## src/rtl/cpu_types_pkg.sv

```systemverilog
// Shared datapath/cache types: machine word, instruction-cache frame and
// responder state encoding.
package cpu_types_pkg;

    typedef logic [31:0] word_t;

    // Tags are held zero-extended to the full word-address width so one frame
    // type serves every SETS choice.
    localparam int WORD_ADDR_W = 30;

    typedef struct packed {
        logic                   valid;
        logic [WORD_ADDR_W-1:0] tag;
        word_t                  data;
    } icache_frame_t;

    typedef enum logic {
        IDLE  = 1'b0,
        FETCH = 1'b1
    } icache_state_t;

endpackage

```

## src/rtl/icache_frame_array.sv

```systemverilog
// Direct-mapped frame storage: async-reset valid bits, tag and data words,
// one combinational read port and one write port.
module icache_frame_array
    import cpu_types_pkg::*;
#(
    parameter int SETS  = 16,
    parameter int IDX_W = 4,
    parameter int TAG_W = 26
) (
    input  logic              CLK,
    input  logic              nRST,
    input  logic [IDX_W-1:0]  ridx,
    output icache_frame_t     rframe,
    input  logic              wen,
    input  logic [IDX_W-1:0]  widx,
    input  logic [TAG_W-1:0]  wtag,
    input  word_t             wdata
);

    logic [SETS-1:0]  valid_reg;
    logic [TAG_W-1:0] tag_mem  [SETS];
    word_t            data_mem [SETS];

    // Only the valid bits need clearing; stale tag/data is masked by valid=0.
    generate
        for (genvar gi = 0; gi < SETS; gi++) begin : g_valid
            always_ff @(posedge CLK or negedge nRST) begin
                if (!nRST) begin
                    valid_reg[gi] <= 1'b0;
                end else if (wen && (widx == IDX_W'(gi))) begin
                    valid_reg[gi] <= 1'b1;
                end
            end
        end
    endgenerate

    always_ff @(posedge CLK) begin
        if (wen) begin
            tag_mem[widx]  <= wtag;
            data_mem[widx] <= wdata;
        end
    end

    always_comb begin
        rframe       = '0;
        rframe.valid = valid_reg[ridx];
        rframe.tag   = WORD_ADDR_W'(tag_mem[ridx]);
        rframe.data  = data_mem[ridx];
    end

endmodule

```

## src/rtl/icache_responder.sv

```systemverilog
// Direct-mapped, one-word-block instruction cache: zero-latency hits, and a
// blocking fill from the memory controller on a miss.
module icache_responder
    import cpu_types_pkg::*;
#(
    parameter int SETS = 16
) (
    input  logic        CLK,
    input  logic        nRST,
    input  logic        imemREN,
    input  logic [31:0] imemaddr,
    output logic        ihit,
    output logic [31:0] imemload,
    output logic        iREN,
    output logic [31:0] iaddr,
    input  logic        iwait,
    input  logic [31:0] iload,
    output logic [31:0] hit_count,
    output logic [31:0] miss_count
);

    localparam int IDX_W = $clog2(SETS);
    localparam int TAG_W = 32 - 2 - IDX_W;

    icache_state_t    state_reg, state_next;
    logic [29:0]      miss_word_reg;
    logic [31:0]      hit_count_reg, miss_count_reg;

    logic [IDX_W-1:0] idx;
    logic [TAG_W-1:0] tag;
    icache_frame_t    rframe;
    logic             hit, miss_start, fill;
    logic             unused_byte_offset;

    assign idx = imemaddr[IDX_W+1:2];
    assign tag = imemaddr[31:IDX_W+2];
    assign unused_byte_offset = ^imemaddr[1:0];

    // A frame is written only on the completing FETCH cycle, never while IDLE
    // lookups are live, so there is no read/write collision to bypass.
    assign fill = (state_reg == FETCH) && !iwait;

    icache_frame_array #(
        .SETS  (SETS),
        .IDX_W (IDX_W),
        .TAG_W (TAG_W)
    ) u_frames (
        .CLK    (CLK),
        .nRST   (nRST),
        .ridx   (idx),
        .rframe (rframe),
        .wen    (fill),
        .widx   (miss_word_reg[IDX_W-1:0]),
        .wtag   (miss_word_reg[29:IDX_W]),
        .wdata  (iload)
    );

    assign hit = (state_reg == IDLE) && imemREN && rframe.valid
                 && (rframe.tag == WORD_ADDR_W'(tag));

    always_comb begin
        state_next = state_reg;
        ihit       = 1'b0;
        imemload   = '0;
        iREN       = 1'b0;
        iaddr      = '0;
        miss_start = 1'b0;
        if (state_reg == IDLE) begin
            if (hit) begin
                ihit     = 1'b1;
                imemload = rframe.data;
            end else if (imemREN) begin
                miss_start = 1'b1;
                state_next = FETCH;
            end
        end else begin
            iREN  = 1'b1;
            iaddr = {miss_word_reg, 2'b00};
            if (!iwait) begin
                state_next = IDLE;
            end
        end
    end

    always_ff @(posedge CLK or negedge nRST) begin
        if (!nRST) begin
            state_reg      <= IDLE;
            miss_word_reg  <= '0;
            hit_count_reg  <= '0;
            miss_count_reg <= '0;
        end else begin
            state_reg <= state_next;
            if (miss_start) begin
                miss_word_reg <= imemaddr[31:2];
            end
            if (hit && (hit_count_reg != '1)) begin
                hit_count_reg <= hit_count_reg + 32'd1;
            end
            if (miss_start && (miss_count_reg != '1)) begin
                miss_count_reg <= miss_count_reg + 32'd1;
            end
        end
    end

    assign hit_count  = hit_count_reg;
    assign miss_count = miss_count_reg;

endmodule

```

## config.mk

```make
export PLATFORM = ihp-sg13g2
export DESIGN_NAME = icache_responder
export DESIGN_NICKNAME = d
export VERILOG_FILES = /design/src/rtl/cpu_types_pkg.sv /design/src/rtl/icache_frame_array.sv /design/src/rtl/icache_responder.sv
export SDC_FILE = /design/constraint.sdc
export NUM_CORES = 1
export LEC_CHECK = 0
export ABC_AREA = 0
export BUFFER_PORTS_ARGS = -buffer_cell sg13g2_buf_2
export CELL_PAD_IN_SITES_DETAIL_PLACEMENT = 0
export CELL_PAD_IN_SITES_GLOBAL_PLACEMENT = 1
export CORE_ASPECT_RATIO = 1.5
export CORE_MARGIN = 22
export CORE_UTILIZATION = 57
export CTS_CLUSTER_SIZE = 8
export DETAILED_ROUTE_END_ITERATION = 8
export PLACE_DENSITY_LB_ADDON = 0.08
export SLEW_MARGIN = 5
export SYNTH_ARGS = -nofsm -noshare
export SYNTH_HDL_FRONTEND = slang
export SYNTH_SLANG_ARGS = --single-unit
```

## constraint.sdc

```tcl
create_clock -name CLK -period 5.4 [get_ports CLK]
set_input_delay 1.08 -clock CLK [delete_from_list [all_inputs] [get_ports CLK]]
set_output_delay 1.08 -clock CLK [all_outputs]
set_load 0.01 [all_outputs]
```

Word level (Yosys, flattened, before mapping)

Memories as Yosys holds them, arrays and structs flattened.
Cells that the tools add are included.

Flip-flop bits (word level): 111
RAM bits: 928
Input bits: 68
Output and inout bits: 130
Logic and storage cells: 83
Memories: 2

Memories:

| memory            | depth | bits a word | read ports | clocked after memory_dff | write ports | RTL line                 | RTL |
|---|---|---|---|---|---|---|---|
| u_frames.data_mem | 16    | 32          | 1          | 0                        | 1           | icache_frame_array.sv:22 | `word_t data_mem [SETS];` |
| u_frames.tag_mem  | 16    | 26          | 1          | 0                        | 1           | icache_frame_array.sv:21 | `logic [TAG_W-1:0] tag_mem [SETS];` |

Add/sub/neg operators: 2
$lt $le $gt $ge: 1
Equality and inequality tests: 18
Muxes and demuxes: 15
Bitwise operators: 1
Reduce and logical (&&, ||, !) cells: 24

Operators by type and width:

| operator                                                             | count |
|---|---|
| 32-bit 2-to-1 mux                                                    | 3 |
| 32-bit by 1-bit adder with 32-bit output, second input constant      | 2 |
| 32-bit inequality test, second input constant                        | 2 |
| 4-bit == test, second input constant                                 | 8 |
| 26-bit == test                                                       | 1 |
| 1-bit logical AND                                                    | 22 |
| 4-bit by 3-bit == test with 1-bit output, second input constant      | 4 |
| 1-bit 2-to-1 mux                                                     | 11 |
| 4-bit by 2-bit == test with 1-bit output, second input constant      | 2 |
| 4-bit by 5-bit < comparator with 1-bit output, second input constant | 1 |
| 1-bit binary-select mux with 4-bit select                            | 1 |
| 4-bit by 1-bit == test with 1-bit output, second input constant      | 1 |
| 4-bit logical NOT                                                    | 1 |
| 1-bit logical NOT                                                    | 1 |
| 1-bit NOT                                                            | 1 |

Depth between registers and ports, before layout

Gate-level depths: netlist of run 1.

Depth after elaboration: 7
Depth in mapped cells: 17
Gate-level depth less buffers: 10

By module

From an unflattened synthesis of run 1, not the netlist that was laid out.

Cell total of the unflattened synthesis: 3150
Area, all modules: 88681.6 um^2

By module, submodules not included:

| module             | instances | cells an instance | area each (um^2) | seq. area each (um^2) |
|---|---|---|---|---|
| icache_frame_array | 1         | 2651              | 79362.8          | 46245.4 |
| icache_responder   | 1         | 499               | 9318.8           | 4653.9 |

Worst setup path after synthesis of run 1

No wires, ideal clock.

Path type: in2out
Start point: input imemaddr[4]
End point: output imemload[10]
Arrival: 2.675 ns
Data required time: 4.320 ns
Path slack: 1.645 ns
Stages: 12
Path buffers: 5
Path through: buf_8 -> buf_2 -> mux4_1 -> mux4_1 -> xnor2_1 -> nand4_1 -> nor3_1 -> nand4_1 -> buf_2 -> buf_4 -> buf_1 -> nor2b_1

Word-level cells in the longest chain between the ends: 6
Elaborated cells between the ends (all ways): 9
Classes of those cells: eq/ne: 1; mux: 4; reduce/logical: 2; memory: 2

Ends and longest elaborated chain:

| item                                                       | RTL line               | RTL |
|---|---|---|
| start, declared                                            | icache_responder.sv:11 | `input logic [31:0] imemaddr,` |
| branches (longest 4 deep; another with memory 16 x 26 bit) | --                     |  |
| 32-bit 2-to-1 mux (*)                                      | icache_responder.sv:69 | `if (hit) begin` |
| 32-bit 2-to-1 mux (*)                                      | icache_responder.sv:68 | `if (state_reg == IDLE) begin` |
| end, declared                                              | icache_responder.sv:13 | `output logic [31:0] imemload,` |

Every way passes the cells marked *. The select of a mux whose other input is x is not followed.

Final worst setup path of run 1

Start point: input imemaddr[4]
End point: output imemload[8]

The elaborated chain is that of the path after synthesis.

==> metrics, run 1 <==
routed wl Metal3=70500 um; cells after synthesis=about 3100; gr ovfl total=0; Layout Skew=around 0.017 ns; Via density=around 6.3; crit path max-delay cell type=buf_1; Hold Fails Final Rpt=0; FF/Latch Area=0.0509 mm^2; final setup violation count=0; worst-margin pin slew=approximately 0.85 ns; Initial Util=57.4%; core area=between 0.15 and 0.2 mm^2; hold_buf cts=0; Crit Path Class=in2out; max-fanout violation count=1; max incr delay on CP=roughly 0.30 ns; period utilization=88.7%; cell area power density=roughly 260 mW/mm^2; CP arrival=between 3 and 4 ns; syn_area_per_cell=approximately 28 um^2; area of the multi-input gates=around 0.033 mm^2; Final Max Tran Viols=0; ANT cells=0; total number of vias=around 28000; max-cap viol count=0; Port Buffer Count=roughly 190; DRC=0; synthesized cell area=just under 0.09 mm^2; Critical Path RT=4.32 ns; Metal4 WL=3000 um; vias in the first global route=about 31000; pin count of the biggest net entering global routing=17; post_cts resized=0; Chip Height=about 520 um; Post-Route Utilization=68.4%; Max Clk Rate=between 0.2 and 0.25 GHz; launch point of the worst path=imemaddr[4]; Yosys cell types=39; WL per Instance=roughly 38 um; final instance area=between 0.1 and 0.15 mm^2; DP HPWL=129000 um; CP endpoint=imemload[8]; sequential area share after synthesis=58.4%; share of cells above drive strength 1=under 10%; Reg2Reg Setup Slack=2.40 ns; biggest regs=u_frames.data_mem: 512 flops, u_frames.tag_mem: 416 flops; routability cong.=around 0.51; Reg clk slew, reported paths=0.02 ns; Startpoint Class=input port; DP Area=around 0.096 mm^2; max reg flops=512; Clock Latency Late Sink=approximately 0.42 ns; I/O pin count=between 150 and 200; TNS Setup=0 ns; R2R cell count=14; post-layout min period=~4.8 ns; first-pass detailed-route iteration total=5; CTS tree=built; CP most frequent cell=buf_2; Die Wd=363 um; Reg-to-Reg End=hit_count[13]; initial antenna violation count=0; tap cells=0; Detail Route Antenna Nets=0; Top reg by flops=u_frames.data_mem; synthesis-to-finish area growth=19.1%; GRT Total Usage=11.7%; H-tree Lvls=5; Worst setup EP type=output port; Post-CTS Repair Setup Buffers=0; # fillers=around 6300; reg2reg start=u_frames.tag_mem[14][8]; die area=between 0.15 and 0.2 mm^2; first-pass GRT wire length=~250000 um; crit path cell chain=buf_2 -> buf_2 -> buf_2 -> buf_1 -> mux4_1 -> mux2_1 -> nand2_1 -> a221oi_1 -> nand4_1 -> nor4_1 -> nand4_1 -> buf_4 -> buf_1 -> nor2b_1 -> buf_2; WL Metal2=98800 um; CTS Sinks=slightly above 1000; failing checks=fanout limit; Ys Warns=1; Worst VDD drop=10000 uV; First DRT Iteration DRCs=~1100; leak pwr=~3800 nW; worst-path fanout max=8; Final WS setup=around 0.61 ns; HP Class=reg2reg; slew margin rel.=between 60% and 70%; Detailed Route WL=172000 um; maximum buffer depth of the clock tree=4; pre-CTS WS=0.595 ns; total CTS buffers=179; unrepaired setup endpoints after global routing=no; number of synthesized register bits=around 1000; Clock Tree Root=buf_16; outcome=complete, but fails checks; std cell rows=between 100 and 150; layout net count=between 4000 and 5000
==> worst min-delay path by stage <==
stage | depth (start not counted) | end | startpoint | slack, ns
floorplan | 1 | u_frames.valid_reg[4] | u_frames.valid_reg[4] | 0.26
global route | 1 | u_frames.valid_reg[12] | u_frames.valid_reg[12] | 0.30
finish | 1 | u_frames.valid_reg[12] | u_frames.valid_reg[12] | 0.29
global placement | 1 | u_frames.valid_reg[1] | u_frames.valid_reg[1] | 0.27
CTS | 1 | u_frames.valid_reg[12] | u_frames.valid_reg[12] | 0.28
detailed placement | 1 | u_frames.valid_reg[12] | u_frames.valid_reg[12] | 0.28
==> cells by family (layout without fill, tap and decap cells) <==
logic type | count (synthesis) | after routing | synth area share [%]
buffers and inverters | 385 | 806 | 3.79
multiplexers | 1282 | 1282 | 32.7
AND/OR/NAND/NOR | 298 | 298 | 3.23
flip-flops | 1039 | 1039 | 58.4
XOR/XNOR | 86 | 86 | 1.43
AO/OA/AOI/OAI | 37 | 37 | 0.437
other | 2 | 930 | 0.0167
==> report_power, final <==
| part | total [mW] | internal, mW | switching (mW) |
|---|---|---|---|
| logic | 3.67 | 2.42 | 1.25 |
| registers | 15.6 | 14.5 | 1.10 |
| clock network | 7.24 | 4.88 | 2.36 |
| total | 26.5 | 21.8 | 4.71 |
==> layout make-up <==
class	count	area share (%)
Sequential cell	1039	49.1
Multi-Input combinational cell	1703	31.7
Clock buffer	181	7.91
Tie cell	930	6.51
Timing Repair Buffer	608	4.70
Inverter	16	0.0874
Clock inverter	1	0.00525
==> cells in the mapped netlist, drive strengths merged <==
master	instances	share of area [%]
o21ai	15	0.16
or2	13	0.14
mux4	262	11
and3	6	0.087
and4	8	0.13
or4	1	0.017
tiehi	1	0.0083
tielo	1	0.0083
nor3	21	0.24
a21oi	9	0.094
nand3	38	0.40
buf	369	3.7
nand3b	5	0.073
and2	41	0.43
mux2	1020	21
or3	2	0.029
nand4	29	0.36
nor4	13	0.19
xor2	23	0.38
a221oi	4	0.067
nand2b	13	0.14
a21o	4	0.058
nor2	30	0.25
nand2	37	0.32
nor2b	41	0.43
a22oi	5	0.062
xnor2	63	1.0
dfrbpq	1039	58
inv	16	0.10
==> metrics by stage <==
stage                     hold WS [ns]  std cells  power [mW]
after CTS                        0.284       4478        26.5
after detailed placement         0.278       4296        19.3
final                            0.286       4478        26.5
after global routing             0.303       4478        27.3
after floorplan                  0.263       4057        18.2
after global placement           0.273       4296        19.0
==> placed cells by master (no fill, tap or decap), types with 13 or more instances in the layout <==
master	n
nand2_1	35
tiehi	928
o21ai_1	15
xnor2_1	63
buf_1	382
nor2b_1	41
inv_1	15
buf_16	181
or2_1	13
nand4_1	29
nand2b_1	13
nor3_1	18
dfrbpq_1	1039
mux2_1	1020
and2_1	40
nand3_1	38
xor2_1	23
mux4_1	262
buf_2	220
nor2_1	29
==> layer usage <==
metal | GRT usage, % | share of wire (%)
Metal5 | 0 | 0.0017
Metal4 | 0.301 | 1.7
Metal3 | 17.4 | 41
Metal2 | 30.6 | 57
==> worst max-delay path: cells and delay by family <==
kind,cells,cell delay [ns]
AOI/OAI and AO/OA,1,0.18
and+or+nand+nor,5,0.70
buffers and inverters,7,1.40
muxes,2,0.34
Note: power is estimated with default switching activity, not from simulation.
==> run 2, diff against run 1 <==
Settings changed: CORE_UTILIZATION 57 to 48.
Clock period 5.4 ns to 3.87 ns, I/O delays scaled along.
==> run 2 against run 1 <==
The run still ends with fanout limit unresolved. Critical path depth is 4 lower. Worst hold slack got worse by 0.0052 ns. Clock power grew 41%. Via count decreased by 4.2%. Sequential power increased by 39%. Critical path type unchanged. Combinational power up 37%. Largest power group unchanged.
==> metrics, run 2 (synthesis gave the netlist of run 1 again) <==
max-fanout violation count=2 (was 1); GRT Total Usage=9.93% (was 11.7%); std cell rows=137 (was 126); final instance area=0.105 mm^2 (was 0.104 mm^2); HP Start=miss_count[14] (was u_frames.valid_reg[12]); R2R cell count=16 (was 14); Final Max Tran Viols=0 (unchanged); H-tree Lvls=5 (unchanged); DP Cell Count=4351 (was 4296); worst-margin pin slew=0.903 ns (was 0.846 ns); total CTS buffers=179 (unchanged); Worst setup EP type=output port (unchanged); final cell count without fillers=4536 (was 4478); Layout Skew=0.0249 ns (was 0.0171 ns); WHS Path Cells=1 (unchanged); core area=0.180 mm^2 (was 0.152 mm^2); first-pass GRT wire length=249000 um (was 255000 um); most common cell after layout, fill and taps aside=dfrbpq_1 (unchanged); slew margin rel.=64.0% (was 66.3%); failing checks=fanout limit (unchanged); first-pass detailed-route iteration total=5 (unchanged); post-layout min period=roughly 3.7 ns; initial antenna violation count=0 (unchanged); cell area power density=352 mW/mm^2 (was 256 mW/mm^2); routability cong.=0.510 (was 0.514); most frequent cells in the layout=1039 x dfrbpq_1, 1020 x mux2_1, 928 x tiehi (unchanged); total number of vias=27000 (was 28100); total power=36.9 mW (was 26.5 mW); DRC=0 (unchanged); Worst VDD drop=7050 uV (was 10000 uV); worst hold slack=0.281 ns (was 0.286 ns); Port Buffer Count=193 (unchanged); routed wl Metal3=74100 um (was 70500 um); worst-path fanout max=8 (unchanged); gr ovfl total=0 (unchanged); Hold EP=miss_count[14] (was u_frames.valid_reg[12]); Detail Route Antenna Nets=0 (unchanged); tap cells=0 (unchanged); DP HPWL=126000 um (was 129000 um); DP Area=0.0964 mm^2 (was 0.0955 mm^2); Hold Fails Final Rpt=0 (unchanged); layout net count=4602 (was 4545); Reg clk slew, reported paths=0.02 ns (about the same); Critical Path RT=3.10 ns (was 4.32 ns); pin count of the biggest net entering global routing=17 (unchanged); Reg-to-Reg End=miss_count[5] (was hit_count[13]); biggest regs=u_frames.data_mem: 512 flops, u_frames.tag_mem: 416 flops (unchanged); Clock Tree Root=buf_16 (unchanged); First DRT Iteration DRCs=1101 (was 1110); Initial Util=48.4% (was 57.4%); share of cells above drive strength 1=10.8% (was 9.33%); Detailed Route WL=170000 um (was 172000 um); Top reg by flops=u_frames.data_mem (unchanged); I/O pin count=198 (unchanged); reg2reg start=u_frames.tag_mem[13][21] (was u_frames.tag_mem[14][8]); die area=0.222 mm^2 (was 0.190 mm^2); max-cap viol count=0 (unchanged); period utilization=between 90% and 100%; WL Metal2=95200 um (was 98800 um); synthesis-to-finish area growth=20.2% (was 19.1%); Reg2Reg Setup Slack=1.18 ns (was 2.40 ns); vias in the first global route=30100 (was 30800); Startpoint Class=input port (unchanged); Clock Latency Late Sink=0.43 ns (was 0.42 ns); Max Clk Rate=between 0.2 and 0.3 GHz; Post-Route Utilization=58.2% (was 68.4%); leak pwr=5480 nW (was 3790 nW); CTS tree=built (unchanged); Chip Height=566 um (was 523 um); outcome=complete, but fails checks (unchanged); Metal4 WL=1050 um (was 3000 um); CTS Sinks=1039 (unchanged); max reg flops=512 (unchanged); Die Wd=392 um (was 363 um); WL per Instance=37.6 um (was 38.5 um); Via density=5.94 (was 6.28); HP Class=reg2reg (unchanged); Crit Path Class=in2out (unchanged); # fillers=8672 (was 6335); maximum buffer depth of the clock tree=4 (unchanged); CP arrival=2.89 ns (was 3.71 ns); final setup violation count=0 (unchanged)
[run 2: cell count changes in the layout (fill, tap and decap cells not counted), sizes merged]
| cell | change |
|---|---|
| buf | +57 |
| antennanp | +1 |
[run 2: layer usage]
layer   vias to the layer above  share of wire (%)  global-route usage [%]
Metal1                    14400                  -                       -
Metal2                    12400                 56                    24.6
Metal3                      136                 44                    15.9
Metal4                        0               0.62                  0.0548
Metal5                        -                  0                       0
[run 2: how the worst max path moves through the flow]
stage | to | startpoint
after floorplan | imemload[10] | imemaddr[4]
after global placement | imemload[5] | imemaddr[3]
after detailed placement | miss_count[5] | imemaddr[3]
after CTS | imemload[5] | imemaddr[3]
after global routing | imemload[5] | imemaddr[2]
final | imemload[12] | imemaddr[4]
[run 2: where the power goes]
part,switching (mW),internal (mW),total [mW]
Sequential,1.44,20.3,21.7
Clock,3.36,6.81,10.2
Combinational,1.63,3.40,5.03
Total,6.44,30.5,36.9
[run 2: final cells by class]
type / count / area (um^2) / share of cell area [%]
flip-flops and latches: 1039 / 50900 / 48.6
tie cells: 930 / 6750 / 6.45
multi-input cells: 1703 / 33000 / 31.5
repair buffers: 665 / 5790 / 5.53
diodes: 1 / 5.44 / 0.00520
clock buffers: 181 / 8210 / 7.84
clock inverters: 1 / 5.44 / 0.00520
inverters: 16 / 92.5 / 0.0884
[run 2: what timing repair did]
action	4_1_cts	5_1_grt
hold buffers	0	0
setup buffers	0	2
setup endpoints to repair	0	28
resized for setup	0	19
[run 2: stage by stage]
| stage | setup slack [ns] | setup TNS [ns] |
|---|---|---|
| detailed placement | 0.0837 | 0 |
| floorplan | 0.727 | 0 |
| global placement | 0.0955 | 0 |
| CTS | 0.0758 | 0 |
| finish | 0.205 | 0 |
| global route | -0.0398 | -0.0718 |
[run 2: worst max-delay path: stages]
cell and delay (ns):
buf_2 0.08, buf_8 0.11, buf_4 0.15, buf_8 0.12
buf_1 0.29, buf_2 0.29, buf_1 0.35, mux4_1 0.33
mux4_1 0.21, nor2b_1 0.09, buf_2 0.08
==> run 3, diff against run 2 <==
Settings changed: BUFFER_PORTS_ARGS -buffer_cell sg13g2_buf_2 to unset, CORE_UTILIZATION 48 to 49, DONT_BUFFER_PORTS set to 1.
==> run 3 against run 2 <==
The run still ends with fanout limit unresolved. Count of clock-buffer cells in the layout stayed put. Via count is 1.3% lower. Flip-flop and latch count stayed put. Worst setup slack better by 0.26 ns. First-iteration DRC count is 10% lower. Critical path depth is 3 higher. Fmax is 7.7% higher. Die area is 1.8% lower. Clock power hardly changed. Worst hold slack better by 0.0037 ns. Clock skew is 0.0057 ns lower.
==> metrics, run 3 (synthesis gave the netlist of run 1 again) <==
max reg flops=512 (unchanged); ANT cells=0 (was 1); total CTS buffers=179 (unchanged); Initial Util=49.3% (was 48.4%); final cell count without fillers=4169 (was 4536); area of the multi-input gates=0.0330 mm^2 (about the same); Hold Fails Final Rpt=0 (unchanged); synthesis-to-finish area growth=16.7% (was 20.2%); launch point of the worst path=imemaddr[2] (was imemaddr[4]); TNS Setup=0 ns (unchanged); worst-path fanout max=76 (was 8); gr ovfl total=0 (unchanged); Via density=6.38 (was 5.94); First DRT Iteration DRCs=987 (was 1101); DRC=0 (unchanged); R2R cell count=7 (was 16); I/O pin count=198 (unchanged); pin count of the biggest net entering global routing=220 (was 17); Post-Route Utilization=57.5% (was 58.2%); cell area power density=361 mW/mm^2 (was 352 mW/mm^2); post-layout min period=3.40 ns (was 3.66 ns); period utilization=87.9% (was 94.7%); worst-margin pin slew=0.841 ns (was 0.903 ns); worst hold slack=0.284 ns (was 0.281 ns); CTS Sinks=1039 (unchanged); maximum buffer depth of the clock tree=4 (unchanged); GRT Total Usage=10.1% (was 9.93%); WL Metal2=97000 um (was 95200 um); std cell rows=136 (was 137); Reg2Reg Setup Slack=1.26 ns (was 1.18 ns); final instance area=0.102 mm^2 (was 0.105 mm^2); Detailed Route WL=170000 um (about the same); final setup violation count=0 (unchanged); layout net count=4236 (was 4602); Metal4 WL=1470 um (was 1050 um); max-fanout violation count=1 (was 2); Clock Tree Root=buf_16 (unchanged); biggest regs=u_frames.data_mem: 512 flops, u_frames.tag_mem: 416 flops (unchanged); first-pass GRT wire length=249000 um (about the same); outcome=complete, but fails checks (unchanged); vias in the first global route=29200 (was 30100); Port Buffer Count=0 (was 193); routed wl Metal3=71800 um (was 74100 um); DP Area=0.0932 mm^2 (was 0.0964 mm^2); Final WS setup=0.467 ns (was 0.205 ns); Worst setup EP type=output port (unchanged); Worst VDD drop=5540 uV (was 7050 uV); Top Metal Used=Metal5 (was Metal4); routability cong.=0.489 (was 0.510); Reg clk slew, reported paths=0.02 ns (about the same); DP HPWL=119000 um (was 126000 um); Die Wd=388 um (was 392 um); max-cap viol count=0 (unchanged); pre-CTS WS=-0.201 ns (was 0.0837 ns); CTS tree=built (unchanged); leak pwr=5460 nW (was 5480 nW); Detail Route Antenna Nets=0 (unchanged); reg2reg start=state_reg (was u_frames.tag_mem[13][21]); FF/Latch Area=0.0509 mm^2 (unchanged); Critical Path RT=3.10 ns (about the same); slew margin rel.=66.5% (was 64.0%); core area=0.177 mm^2 (was 0.180 mm^2); Clock Latency Late Sink=0.42 ns (was 0.43 ns); CP arrival=2.63 ns (was 2.89 ns); total number of vias=26600 (was 27000); Top reg by flops=u_frames.data_mem (unchanged); Layout Skew=0.0191 ns (was 0.0249 ns); Max Clk Rate=0.294 GHz (was 0.273 GHz); failing checks=fanout limit (unchanged); initial antenna violation count=1 (was 0); H-tree Lvls=5 (unchanged); Final Max Tran Viols=0 (unchanged); total power=36.7 mW (was 36.9 mW); DP Cell Count=3984 (was 4351); HP Class=reg2reg (unchanged); # fillers=8423 (was 8672); first-pass detailed-route iteration total=9 (was 5); Crit Path Class=in2out (unchanged); CP endpoint=imemload[19] (was imemload[12]); Startpoint Class=input port (unchanged); unrepaired setup endpoints after global routing=yes; die area=0.218 mm^2 (was 0.222 mm^2); WL per Instance=40.9 um (was 37.6 um); most common cell after layout, fill and taps aside=dfrbpq_1 (unchanged); most frequent cells in the layout=1039 x dfrbpq_1, 1020 x mux2_1, 928 x tiehi (unchanged); share of cells above drive strength 1=7.41% (was 10.8%); Reg-to-Reg End=u_frames.tag_mem[3][4] (was miss_count[5]); tap cells=0 (unchanged); Chip Height=560 um (was 566 um)
run 3: cell types whose count changed in the layout (fill, tap and decap cells not counted), moves of 3 or more:
cell     previous run  this run
buf_2             251        70
buf_1             369       203
nor2b_1            41        21
nor2b_2             0        20
buf_4              27        12
buf_8              17        10
buf_16            182       185
run 3: layout make-up:
class	count	share of cell area (%)
sequential	1039	50.1
multi-input combinational	1703	32.5
clock buffer	181	8.08
tie	930	6.64
timing repair buffer	299	2.66
inverter	16	0.0892
clock inverter	1	0.00535
run 3: where the power goes:
group / switching (mW) / total, mW / internal, mW
combinational: 1.52 / 4.85 / 3.34
sequential: 1.50 / 21.8 / 20.3
clock: 3.30 / 10.1 / 6.80
run 3: layer usage:
| layer | global-route usage, % | vias to the layer above |
|---|---|---|
| Metal1 | - | 13600 |
| Metal2 | 25.8 | 12700 |
| Metal3 | 15.5 | 215 |
| Metal4 | 0.0347 | 4 |
| Metal5 | 0 | - |
run 3: repair_timing:
item                                    CTS  global route
hold buffers                              0             0
endpoints found under the setup margin   33            33
pin swaps                                 3             2
resized for setup                        13            17
setup buffers                             3             0
run 3: worst max-delay path: stages:
cell	delay, ns
inv_2	0.06
buf_8	0.11
buf_1	0.17
mux4_1	0.29
xor2_1	0.13
a221oi_1	0.16
nand4_1	0.12
nor4_1	0.14
nand4_1	0.14
buf_2	0.13
buf_16	0.10
buf_4	0.10
nor2b_1	0.06
buf_2	0.09
run 3: how the worst min path moves through the flow:
| stage | start | endpoint | depth (start not counted) |
|---|---|---|---|
| floorplan | u_frames.valid_reg[4] | u_frames.valid_reg[4] | 1 |
| global placement | u_frames.valid_reg[1] | u_frames.valid_reg[1] | 1 |
| detailed placement | u_frames.valid_reg[4] | u_frames.valid_reg[4] | 1 |
| CTS | u_frames.valid_reg[4] | u_frames.valid_reg[4] | 1 |
| global route | u_frames.valid_reg[4] | u_frames.valid_reg[4] | 1 |
| finish | u_frames.valid_reg[4] | u_frames.valid_reg[4] | 1 |
